`src/rtl/clock_div_controller.sv`:
```
// Clock divider controller: IDLE/RUN/DRAIN sequencing of a programmable
// period counter, one-cycle TICK per period, registered divided clock and a
// one-entry ratio update slot that only takes effect at a period boundary.
// Optional burst mode (fixed number of TICKs per START) is enabled by
// defining CLOCK_DIV_CONTROLLER_BURST_EN.
module clock_div_controller #(
    parameter int WIDTH       = 16,
    parameter int DEFAULT_DIV = 25
) (
    input  logic             input_clk_i,
    input  logic             rst_i,
    input  logic             start_i,
    input  logic             stop_i,
    input  logic             cfg_valid_i,
    input  logic [WIDTH-1:0] cfg_div_i,
`ifdef CLOCK_DIV_CONTROLLER_BURST_EN
    input  logic [7:0]       burst_len_i,
    output logic             burst_done_o,
`endif
    output logic             cfg_ready_o,
    output logic             cfg_err_o,
    output logic             tick_o,
    output logic             output_clk_o,
    output logic             busy_o
);

    typedef enum logic [1:0] {IDLE, RUN, DRAIN} state_t;

    localparam logic [WIDTH-1:0] DIV_RST = WIDTH'(DEFAULT_DIV);

    state_t           state_q, state_d;
    logic [WIDTH-1:0] cnt_q, cnt_d;
    logic [WIDTH-1:0] div_a_q, div_a_d;
    logic             pend_v_q, pend_v_d;
    logic [WIDTH-1:0] pend_d_q, pend_d_d;
    logic             cfg_err_q, cfg_err_d;
    logic             out_clk_q, out_clk_d;

    logic busy;
    logic boundary;
    logic xfer;
    logic cfg_bad;
    logic burst_hit;

`ifdef CLOCK_DIV_CONTROLLER_BURST_EN
    logic [7:0] burst_len_q, burst_len_d;
    logic [7:0] burst_cnt_q, burst_cnt_d;
`endif

    // Decode of the current period position and the config handshake.
    always_comb begin
        busy     = (state_q != IDLE);
        boundary = busy && (cnt_q == div_a_q - WIDTH'(1));
        xfer     = cfg_valid_i && !pend_v_q;
        cfg_bad  = (cfg_div_i < WIDTH'(2));
`ifdef CLOCK_DIV_CONTROLLER_BURST_EN
        burst_hit = boundary && (burst_len_q != 8'd0) &&
                    (burst_cnt_q == burst_len_q - 8'd1);
`else
        burst_hit = 1'b0;
`endif
    end

    // Next-state logic for sequencing, period counter and ratio slot.
    always_comb begin
        state_d   = state_q;
        cnt_d     = cnt_q;
        div_a_d   = div_a_q;
        pend_v_d  = pend_v_q;
        pend_d_d  = pend_d_q;
        cfg_err_d = xfer && cfg_bad;
        out_clk_d = 1'b0;
`ifdef CLOCK_DIV_CONTROLLER_BURST_EN
        burst_len_d = burst_len_q;
        burst_cnt_d = burst_cnt_q;
`endif
        case (state_q)
            IDLE: begin
                // STOP wins over START so a simultaneous pair is a no-op.
                if (start_i && !stop_i) begin
                    state_d = RUN;
                    cnt_d   = '0;
`ifdef CLOCK_DIV_CONTROLLER_BURST_EN
                    burst_len_d = burst_len_i;
                    burst_cnt_d = 8'd0;
`endif
                end
            end
            RUN, DRAIN: begin
                // Divided clock lags the counter by one cycle.
                out_clk_d = (cnt_q < (div_a_q >> 1));
                if (boundary) begin
                    cnt_d = '0;
                    if (pend_v_q) begin
                        div_a_d  = pend_d_q;
                        pend_v_d = 1'b0;
                    end
`ifdef CLOCK_DIV_CONTROLLER_BURST_EN
                    burst_cnt_d = burst_cnt_q + 8'd1;
`endif
                    if (state_q == DRAIN || stop_i || burst_hit) begin
                        state_d = IDLE;
                    end
                end else begin
                    cnt_d = cnt_q + WIDTH'(1);
                    if (state_q == RUN && stop_i) begin
                        state_d = DRAIN;
                    end
                end
            end
            default: state_d = IDLE;
        endcase
        // A pending slot only exists while running; in IDLE the ratio is live at once.
        if (xfer && !cfg_bad) begin
            if (state_q == IDLE) begin
                div_a_d = cfg_div_i;
            end else begin
                pend_v_d = 1'b1;
                pend_d_d = cfg_div_i;
            end
        end
    end

    // State registers; reset abandons any period in flight and the pending ratio.
    always_ff @(posedge input_clk_i or posedge rst_i) begin
        if (rst_i) begin
            state_q   <= IDLE;
            cnt_q     <= '0;
            div_a_q   <= DIV_RST;
            pend_v_q  <= 1'b0;
            pend_d_q  <= '0;
            cfg_err_q <= 1'b0;
            out_clk_q <= 1'b0;
`ifdef CLOCK_DIV_CONTROLLER_BURST_EN
            burst_len_q <= 8'd0;
            burst_cnt_q <= 8'd0;
`endif
        end else begin
            state_q   <= state_d;
            cnt_q     <= cnt_d;
            div_a_q   <= div_a_d;
            pend_v_q  <= pend_v_d;
            pend_d_q  <= pend_d_d;
            cfg_err_q <= cfg_err_d;
            out_clk_q <= out_clk_d;
`ifdef CLOCK_DIV_CONTROLLER_BURST_EN
            burst_len_q <= burst_len_d;
            burst_cnt_q <= burst_cnt_d;
`endif
        end
    end

    assign tick_o       = boundary;
    assign busy_o       = busy;
    assign cfg_ready_o  = !pend_v_q;
    assign cfg_err_o    = cfg_err_q;
    assign output_clk_o = out_clk_q;
`ifdef CLOCK_DIV_CONTROLLER_BURST_EN
    assign burst_done_o = burst_hit;
`endif

endmodule

```
`config.mk`:
```
export PLATFORM = ihp-sg13g2
export DESIGN_NAME = clock_div_controller
export DESIGN_NICKNAME = d
export VERILOG_FILES = /design/src/rtl/clock_div_controller.sv
export SDC_FILE = /design/constraint.sdc
export NUM_CORES = 1
export LEC_CHECK = 0
export ABC_AREA = 1
export BUFFER_PORTS_ARGS = -buffer_cell sg13g2_buf_2
export CAP_MARGIN = 25
export CORE_MARGIN = 20
export CORE_UTILIZATION = 25
export CTS_CLUSTER_DIAMETER = 120
export DETAILED_ROUTE_END_ITERATION = 16
export PLACE_DENSITY = 0.38
export SYNTH_ARGS = -nofsm -noshare
export SYNTH_HDL_FRONTEND = slang
export SYNTH_SLANG_ARGS = --single-unit
```
`constraint.sdc`:
```
create_clock -name input_clk_i -period 2.15 [get_ports input_clk_i]
set_input_delay 0.43 -clock input_clk_i [delete_from_list [all_inputs] [get_ports input_clk_i]]
set_output_delay 0.43 -clock input_clk_i [all_outputs]
set_load 0.005 [all_outputs]
```
==> flow_summary.json, run 1 <==
{
  "n_fill_cell": 1570,
  "clockRootBuffer": "buf_8",
  "drt_wl_total_mm": 11.45,
  "status": "complete, no violations",
  "cp_top_family": "simple AND/OR/NAND/NOR gates",
  "ant_nets": 0,
  "drv_slew": 0,
  "route.metal3.wl_mm": 5.577,
  "syn_avg_cell_area_sq_um": 13.86,
  "cp-start-kind": "register",
  "rows": 39,
  "synth_ff_type": "dfrbpq_1",
  "metal4WireLength_microns": 33,
  "synth.distinct_cells": 26,
  "cp_cell_sequence": "buf_1 > nand3_1 > nand3_1 > nand2_1 > nor2_1 > nand2_1 > nor2_1 > nand2_1 > nor2_1 > nand2_1 > nor2_1 > nand2_1 > nor2b_1 > nand3_1 > nor2b_2 > nand2_2 > nor2_2 > buf_2",
  "crit_type": "register to output port",
  "nets": 523,
  "htree_num_levels": 3,
  "hpwl_mm": 9.148,
  "drt_iter0_markers": 99,
  "rr_worst_depth": 22,
  "yosysSeqAreaShare_pct": 44.29,
  "grt_pass1_vias": 2967,
  "numCtsBuffers": 9,
  "ys_top_cells_by_area": "dfrbpq_1, nand2_1, nand3_1",
  "crit_buf_inv": 2,
  "grt_use_total_pct": 4.348,
  "p_total_uw": 2285,
  "overflow": 0,
  "leakagePower_uw": 0.9957,
  "syn-num-nets": 444,
  "rsz0062_at_grt": "true",
  "hold_violations": 0,
  "setup_viol": 0,
  "grt_pass1_wl_mm": 18.37,
  "crit_cells": 18,
  "viasPerCell": 5.513,
  "ys_ff_latch": 53,
  "dr_total_vias": 2773,
  "hold_buffers": 0,
  "min_path_type": "register to register",
  "synth_top_area_share_pct": 44.29,
  "path_clk_slew_ps": 30,
  "cts_num_sinks": 53,
  "critPathMaxStageDelay_ps": 190,
  "regArea_sq_mm": 0.002598,
  "antenna_found_initial": 0,
  "synth_area_sq_mm": 0.005862,
  "multi_input_area_sq_mm": 0.002918,
  "die_h_microns": 193.1,
  "worstMarginPinSlew_ps": 499.1,
  "cts_buffer_depth": 2,
  "max_slew_margin_pct": 80.10,
  "die_w_microns": 193.1,
  "synth.largest_area_cell": "dfrbpq_1",
  "start_util_pct": 26.05,
  "critPathMaxFanout": 5,
  "dieArea_sq_mm": 0.03730,
  "fin_worst_skew_ps": 2.026,
  "cap_violations": 0,
  "endpoint": "tick_o",
  "insertion_delay_ps": 180,
  "cts_tree": "built",
  "gp_congestion": 0.4881,
  "grt_max_degree": 9,
  "drv_fanout": 0,
  "syn_to_final_growth_pct": 17.24,
  "utilization_pct": 30.54,
  "drive_gt1_share_pct": 16.90,
  "fin_ws_ps": 21.67,
  "drcViolationCount": 0,
  "crit_top_cell": "nand2_1",
  "critical_path.endpoint_type": "output port",
  "coreArea_sq_mm": 0.02250,
  "syn_inst": 423,
  "detail_route.wl_per_cell_microns": 22.76,
  "hold-worst-slack_ps": 295.3,
  "synth_common_cells": "nand2_1, dfrbpq_1, inv_1",
  "required_ps": 1720,
  "firstDrtPassIters": 4,
  "yosys_warnings": 1,
  "power-per-cell-area_mw_per_mm2": 332.4,
  "tap_cells": 0,
  "max_freq_ghz": 0.4699,
  "cp_slowest_cell": "dfrbpq_2",
  "worstReg2RegEnd": "div_a_q[10]",
  "min_period_ps": 2128,
  "fin_crit_sh_pct": 98.99,
  "r2r_slack_ps": 140,
  "dpl_worst_slack_ps": 19.45,
  "reg2reg_from": "div_a_q[0]",
  "startpoint": "div_a_q[0]",
  "ios": 26,
  "synth_most_common_cell": "nand2_1",
  "antennaDiodeCount": 0,
  "port_buffers": 25,
  "metal2_length_mm": 5.835,
  "ir_drop_mv": 2.187,
  "worstPathArrival_ps": 1700
}
worst reg2reg max path: stages, from the launching register on:
cell	delay, ps
dfrbpq_2	190
buf_1	120
nand3_1	150
nand3_1	70
nand2_1	60
nor2_1	90
nand2_1	70
nor2_1	60
nand2_1	50
nor2_1	50
nand2_1	60
nor2_1	60
nand2_1	50
nor2b_1	70
nand3_1	110
nor2b_2	80
buf_2	90
nand3_1	100
buf_8	120
buf_8	90
nor3_2	70
nor2b_2	50
nand2_1	30
timing repair:
action	in CTS	in global routing
setup endpoints to repair	1	27
setup buffers	3	7
gates resized for setup	5	27
pin swaps	6	5
cloned	0	0
power breakdown:
part	internal (uW)	switching, uW
clock	313	264
sequential	1380	27.5
combinational	109	188
total	1810	479
how the worst min path moves through the flow:
stage,startpoint,end,cells after the start
detailed placement,pend_d_q[4],pend_d_q[4],2
global route,pend_d_q[0],pend_d_q[0],2
finish,pend_d_q[4],pend_d_q[4],2
floorplan,pend_d_q[0],pend_d_q[0],2
global placement,pend_d_q[0],pend_d_q[0],2
CTS,pend_d_q[4],pend_d_q[4],2
sequential cells by signal, indices dropped and copies added, names as in the netlist:
name / count
cnt_q: 16
cfg_err_o: 1
output_clk_o: 1
pend_d_q: 16
state_q: 2
div_a_q: 16
pend_v_q: 1
cells by family after synthesis:
logic type	Yosys count	share of synthesized area, %
compound gates	32	5.318
xor+xnor	14	3.467
buf+inv	65	6.748
flops	53	44.29
mux	13	4.024
simple gates	246	36.15
cells in the final DEF (no fill, tap or decap), drive strengths merged:
master	count
nor2b	18
xor2	2
nor4	4
nor3	19
nor2	25
nand2	127
and3	7
inv	56
buf	89
a221oi	1
nand3	37
xnor2	12
mux2	13
nand4	6
nand2b	3
dfrbpq	53
a22oi	9
a21oi	14
o21ai	8
layer usage:
layer / global-route usage [%] / up-vias / part of all wire [%]
Metal5: 0 / - / 0
Metal4: 0 / 0 / 0.29
Metal3: 7.648 / 7 / 49
Metal2: 9.971 / 1200 / 51
Metal1: - / 1566 / -
cell type report:
type,count,share of cell area (%)
flip-flops and latches,53,37.80
inverters,53,4.277
repair buffers,80,12.14
multi-input cells,305,42.45
clock buffers,9,3.089
clock inverters,3,0.2376
metrics by stage:
| step | cells | instance area (sq um) | setup TNS [ps] |
|---|---|---|---|
| floorplan | 423 | 5862 | 0 |
| global placement | 481 | 6376 | 0 |
| detailed placement | 481 | 6376 | 0 |
| CTS | 496 | 6644 | -36.42 |
| global route | 503 | 6873 | -1213 |
| finish | 503 | 6873 | 0 |
No activity file was read; power rests on OpenSTA's default activity.
==> run 2, diff against run 1 <==
--- a/config.mk
+++ b/config.mk
@@ -5,7 +5,6 @@
 export SDC_FILE = /design/constraint.sdc
 export NUM_CORES = 1
 export LEC_CHECK = 0
-export ABC_AREA = 1
 export BUFFER_PORTS_ARGS = -buffer_cell sg13g2_buf_2
 export CAP_MARGIN = 25
 export CORE_MARGIN = 20
==> run 2 against run 1 <==
Effect of this change:
- register-to-register slack gained 140 ps
- via count fell by 11%
- clock skew increased by 2.4 ps
- sequential power increased by 45%
- final cell count is 20% lower
- first-iteration DRC count fell by 8.1%
- global-route usage about the same
- worst hold slack worse by 12 ps
- routed wire length down 3.6%
- synthesized cell count fell by 19%
- utilization fell by 1.7 points
==> flow_summary.json, run 2 <==
{
  "status": "complete, no violations",
  "internal_power_uw": 2633,
  "syn-num-nets": 363,
  "fin_area_sq_mm": 0.006125,
  "cp-start-kind": "register",
  "synth_xor_xnor_area_share_pct": 6.325,
  "grt_pass1_vias": 2757,
  "syn_avg_cell_area_sq_um": 16.11,
  "gp_congestion": 0.5003,
  "drive_gt1_share_pct": 12.75,
  "detail_route.wl_per_cell_microns": 27.59,
  "clockRootBuffer": "buf_8",
  "p_sw_uw": 976.9,
  "firstDrtPassIters": 4,
  "synth.distinct_cells": 31,
  "grt_use_total_pct": 4.352,
  "htree_num_levels": 3,
  "grt_max_degree": 9,
  "synth_most_common_cell": "dfrbpq_1",
  "pwr-share-seq_pct": 56.4,
  "final_cell_mix": "dfrbpq_1, inv_1, o21ai_1",
  "combPwrFrac_pct": 27.8,
  "reg.largest.list": "cnt_q x16, div_a_q x16, pend_d_q x16",
  "ys_ff_latch": 53,
  "r2r_slack_ps": 280,
  "rr_worst_depth": 10,
  "coreArea_sq_mm": 0.02124,
  "viasPerCell": 6.138,
  "drv_slew": 0,
  "drcViolationCount": 0,
  "grt_pass1_wl_mm": 17.47,
  "drt_iter0_markers": 91,
  "synth_area_sq_mm": 0.005509,
  "tap_cells": 0,
  "dr_total_vias": 2455,
  "cts_buffer_depth": 2,
  "die_w_microns": 188.4,
  "n_fill_cell": 1462,
  "placed_area_sq_mm": 0.005842,
  "clkPwrFrac_pct": 15.9,
  "max_freq_ghz": 0.4990,
  "syn_to_final_growth_pct": 11.20,
  "die_h_microns": 188.4,
  "ant_nets": 0,
  "cts_tree": "built",
  "synth.largest_area_cell": "dfrbpq_1",
  "synth_simple_gate_area_share_pct": 22.17,
  "min_period_ps": 2004,
  "fin_ws_ps": 146.1,
  "endpoint": "tick_o",
  "synth_top_area_share_pct": 47.14,
  "swShare_pct": 27.05,
  "hold_violations": 0,
  "regArea_sq_mm": 0.002598,
  "worstReg2RegEnd": "cnt_q[5]",
  "setup_viol": 0,
  "path_clk_slew_ps": 30,
  "synth-compound-area-share_pct": 12.01,
  "critPathMaxFanout": 6,
  "hold-worst-slack_ps": 282.9,
  "required_ps": 1720,
  "yosysSeqAreaShare_pct": 47.14,
  "drv_fanout": 0,
  "muxShareOfSynthArea_pct": 6.918,
  "worstMarginPinSlew_ps": 486.8,
  "rows": 38,
  "startpoint": "div_a_q[4]",
  "ys_top_cells_by_area": "dfrbpq_1, mux2_1, o21ai_1",
  "numCtsBuffers": 9,
  "power-per-cell-area_mw_per_mm2": 589.6,
  "insertion_delay_ps": 180,
  "fin_worst_skew_ps": 4.428,
  "synth_comb_area_leader": "simple AND/OR/NAND/NOR gates",
  "antennaDiodeCount": 0,
  "cap_violations": 0,
  "start_util_pct": 25.94,
  "synth_common_cells": "dfrbpq_1, inv_1, o21ai_1",
  "nets": 420,
  "syn_inst": 342,
  "ir_drop_mv": 4.551,
  "critical_path.endpoint_type": "output port",
  "min_path_cells": 2,
  "synth_ff_type": "dfrbpq_1",
  "max_slew_margin_pct": 80.58,
  "multi_input_area_sq_mm": 0.002620,
  "min_path_type": "register to register",
  "crit_type": "register to output port",
  "leakagePower_uw": 0.9643,
  "yosys_warnings": 1,
  "final_common_cell": "dfrbpq_1",
  "port_buffers": 25,
  "hpwl_mm": 8.759,
  "ios": 26,
  "reg2reg_from": "div_a_q[4]",
  "drt_wl_total_mm": 11.03,
  "overflow": 0,
  "worstPathArrival_ps": 1570,
  "p_total_uw": 3611,
  "cts_num_sinks": 53,
  "antenna_found_initial": 0,
  "fin_crit_sh_pct": 93.20,
  "dieArea_sq_mm": 0.03551,
  "dpl_worst_slack_ps": 195.1
}
[run 2: power by group through the flow]
stage	sequential (uW)	clock [uW]	combinational (uW)
floorplan	1980	0	773
global placement	2050	0	999
detailed placement	2050	0	999
CTS	2040	596	1000
global route	2080	631	1130
finish	2040	573	1000
[run 2: area by class of cell]
cell class                      instances  share of cell area (%)
Sequential cell                        53                   42.42
Timing Repair Buffer                   57                   8.146
Multi-Input combinational cell        245                   42.77
Clock inverter                          3                  0.2666
Inverter                               33                   2.932
Clock buffer                            9                   3.466
[run 2: routing by layer]
metal | wire [microns] | GRT usage [%] | part of all wire, %
Metal5 | 0 | 0 | 0
Metal4 | 42 | 0 | 0.38
Metal3 | 5372 | 7.690 | 49
Metal2 | 5619 | 9.925 | 51
[run 2: critical path, stage by stage, from the launching register on]
cell and delay, ps:
dfrbpq_1 240, nor2b_2 160, and4_2 240, nand3_1 120
mux2_1 170, nand2_1 80, or3_2 230, nor2b_1 70
buf_2 90
[run 2: logic make-up after synthesis]
kind of cell	Yosys count
and+or+nand+nor	133
xor gates and xnor gates	24
muxes	21
buffers and inverters	44
AOI/OAI and AO/OA	67
DFF	53
[run 2: repair_timing]
item / CTS / global route
pin swaps: 0 / 1
hold buffers: 0 / 0
gates resized for setup: 1 / 3
setup buffers: 0 / 6
endpoints found under the setup margin: 1 / 1
[run 2: how the worst min path moves through the flow]
stage           startpoint          end  slack (ps)
2_1_floorplan  pend_d_q[3]  pend_d_q[3]         260
3_3_place_gp   pend_d_q[3]  pend_d_q[3]         270
3_5_place_dp   pend_d_q[3]  pend_d_q[3]         280
4_1_cts        pend_d_q[3]  pend_d_q[3]         290
5_1_grt        pend_d_q[3]  pend_d_q[3]         310
6_report       pend_d_q[4]  pend_d_q[4]         280
[run 2: per-stage QoR]
stage	instances	util [%]	setup TNS (ps)
global route	400	28.84	-4.019
finish	400	28.84	0
CTS	394	28.60	0
global placement	382	27.51	0
detailed placement	382	27.51	0
floorplan	342	-	0
==> run 3, diff against run 2 <==
--- a/config.mk
+++ b/config.mk
@@ -12,6 +12,7 @@
 export CTS_CLUSTER_DIAMETER = 120
 export DETAILED_ROUTE_END_ITERATION = 16
 export PLACE_DENSITY = 0.38
+export REMOVE_ABC_BUFFERS = 1
 export SYNTH_ARGS = -nofsm -noshare
 export SYNTH_HDL_FRONTEND = slang
 export SYNTH_SLANG_ARGS = --single-unit
==> run 3 against run 2 <==
Effect of this change:
- first-iteration DRC count fell by 23%
- die area unchanged
- global-route usage down 0.21 points
- setup slack better by 16 ps
- utilization down 0.077 points
- routed wire length is 4.1% lower
- clock-buffer cell count is the same
- combinational power about the same
- sequential share of layout area up 0.084 points
- sequential power about the same
- final cell count grew 0.25%
==> flow_summary.json, run 3 (same netlist as run 2, synthesis figures left out) <==
{
  "status": "complete, no violations",
  "ir_drop_mv": 2.543,
  "leakagePower_uw": 0.9576,
  "dieArea_sq_mm": 0.03551,
  "top_usage_layer": "Metal2",
  "drive_gt1_share_pct": 11.47,
  "port_buffers": 25,
  "hpwl_mm": 8.358,
  "clockRootBuffer": "buf_8",
  "max_freq_ghz": 0.5032,
  "die_h_microns": 188.4,
  "drv_slew": 0,
  "n_fill_cell": 1493,
  "grt_use_total_pct": 4.146,
  "crit_type": "register to output port",
  "final_cell_count_no_fill": 401,
  "holdCritStartpoint": "pend_d_q[4]",
  "final_common_cell": "dfrbpq_1",
  "power-per-cell-area_mw_per_mm2": 585.3,
  "reg2reg_from": "div_a_q[3]",
  "min_path_cells": 2,
  "grt_max_degree": 9,
  "antennaDiodeCount": 0,
  "drv_fanout": 0,
  "grt_pass1_wl_mm": 16.91,
  "hold_buffers": 0,
  "cts_buffer_depth": 2,
  "rr_worst_depth": 10,
  "detail_route.wl_per_cell_microns": 26.40,
  "critPathMaxFanout": 6,
  "min_path_type": "register to register",
  "grt_pass1_vias": 2650,
  "fin_crit_sh_pct": 92.44,
  "overflow": 0,
  "cts_num_sinks": 53,
  "setup_viol": 0,
  "whs_endpoint": "pend_d_q[4]",
  "reg.largest.list": "cnt_q x16, div_a_q x16, pend_d_q x16",
  "drt_iter0_markers": 70,
  "cts_tree": "built",
  "viasPerCell": 6.137,
  "critical_path.endpoint_type": "output port",
  "dr_total_vias": 2461,
  "required_ps": 1720,
  "drt_wl_total_mm": 10.59,
  "fin_worst_skew_ps": 3.376,
  "worstReg2RegEnd": "cnt_q[9]",
  "nets": 421,
  "gp_congestion": 0.4881,
  "final_cell_mix": "dfrbpq_1, inv_1, buf_1",
  "max_slew_margin_pct": 80.25,
  "grt_use_metal4_pct": 0,
  "firstDrtPassIters": 4,
  "globalRoutemetal2Util_pct": 9.900,
  "cp-start-kind": "register",
  "ios": 26,
  "place_inst": 384,
  "hold_violations": 0,
  "tap_cells": 0,
  "antenna_found_initial": 0,
  "cap_violations": 0,
  "ant_nets": 0,
  "start_util_pct": 25.94,
  "worstPathArrival_ps": 1560,
  "final.setup.tns_ps": 0,
  "syn_to_final_growth_pct": 10.90,
  "rows": 38,
  "drcViolationCount": 0,
  "path_clk_slew_ps": 30,
  "htree_num_levels": 3,
  "coreArea_sq_mm": 0.02124,
  "r2r_slack_ps": 240,
  "die_w_microns": 188.4,
  "numCtsBuffers": 9,
  "insertion_delay_ps": 170,
  "worstMarginPinSlew_ps": 495.1,
  "rsz0062_at_grt": "false",
  "use_metal3_pct": 6.987,
  "min_period_ps": 1987
}
==> run 3: changes by cell type in the layout (fill, tap and decap cells not counted), sizes merged <==
| cell | before | now |
|---|---|---|
| buf | 66 | 67 |
==> run 3: worst max-delay path, cell delays in order (launching register included) <==
cell	delay, ps
dfrbpq_1	250
nor2b_2	180
and4_2	240
nand3_1	100
mux2_1	160
nand2_1	100
or3_2	220
nor2b_1	60
buf_2	80
==> run 3: final cells by class <==
class	count	area, sq um	area share [%]
clock buffer	9	212.3	3.475
sequential	53	2596	42.50
inverter	33	179.6	2.940
multi-input combinational	245	2620	42.89
clock inverter	3	16.33	0.2673
timing repair buffer	58	484.4	7.930
==> run 3: worst max-delay path by stage <==
stage / depth (start not counted) / from / slack, ps / end
global route: 8 / div_a_q[3] / 20 / tick_o
CTS: 8 / div_a_q[3] / 60 / tick_o
global placement: 8 / div_a_q[0] / 120 / tick_o
finish: 8 / div_a_q[3] / 160 / tick_o
floorplan: 8 / div_a_q[0] / 290 / div_a_q[0]
detailed placement: 8 / div_a_q[0] / 140 / tick_o
==> run 3: timing repair <==
item                                    CTS  global route
endpoints found under the setup margin    1             1
resized for setup                         1             2
endpoints found under the hold margin     0             0
setup buffers                             3             2
pin swaps                                 1             0
==> run 3: through the flow <==
step           instance area (sq um)  util, %  total power [uW]  hold slack [ps]  worst slack, ps
4_1_cts                         6089    28.67              3609            291.8            60.98
3_3_place_gp                    5837    27.49              3015            272.4            117.7
2_1_floorplan                   5389        -              2709            262.5            294.4
5_1_grt                         6109    28.77              3795            311.9            17.40
6_report                        6109    28.77              3576            285.5            162.6
3_5_place_dp                    5837    27.49              3023            282.0            138.0
==> run 3: power breakdown <==
group	switching [uW]	total (uW)	internal, uW
Clock	248	562	313
Combinational	490	978	488
Sequential	218	2040	1820
Total	956	3580	2620
==> run 3: layer usage <==
metal   part of all wire, %  vias up  routed length (microns)
Metal5                    0        -                        0
Metal4                 0.18        0                       19
Metal3                   47        8                     4936
Metal2                   53     1109                     5631
Metal1                    -     1344                        -
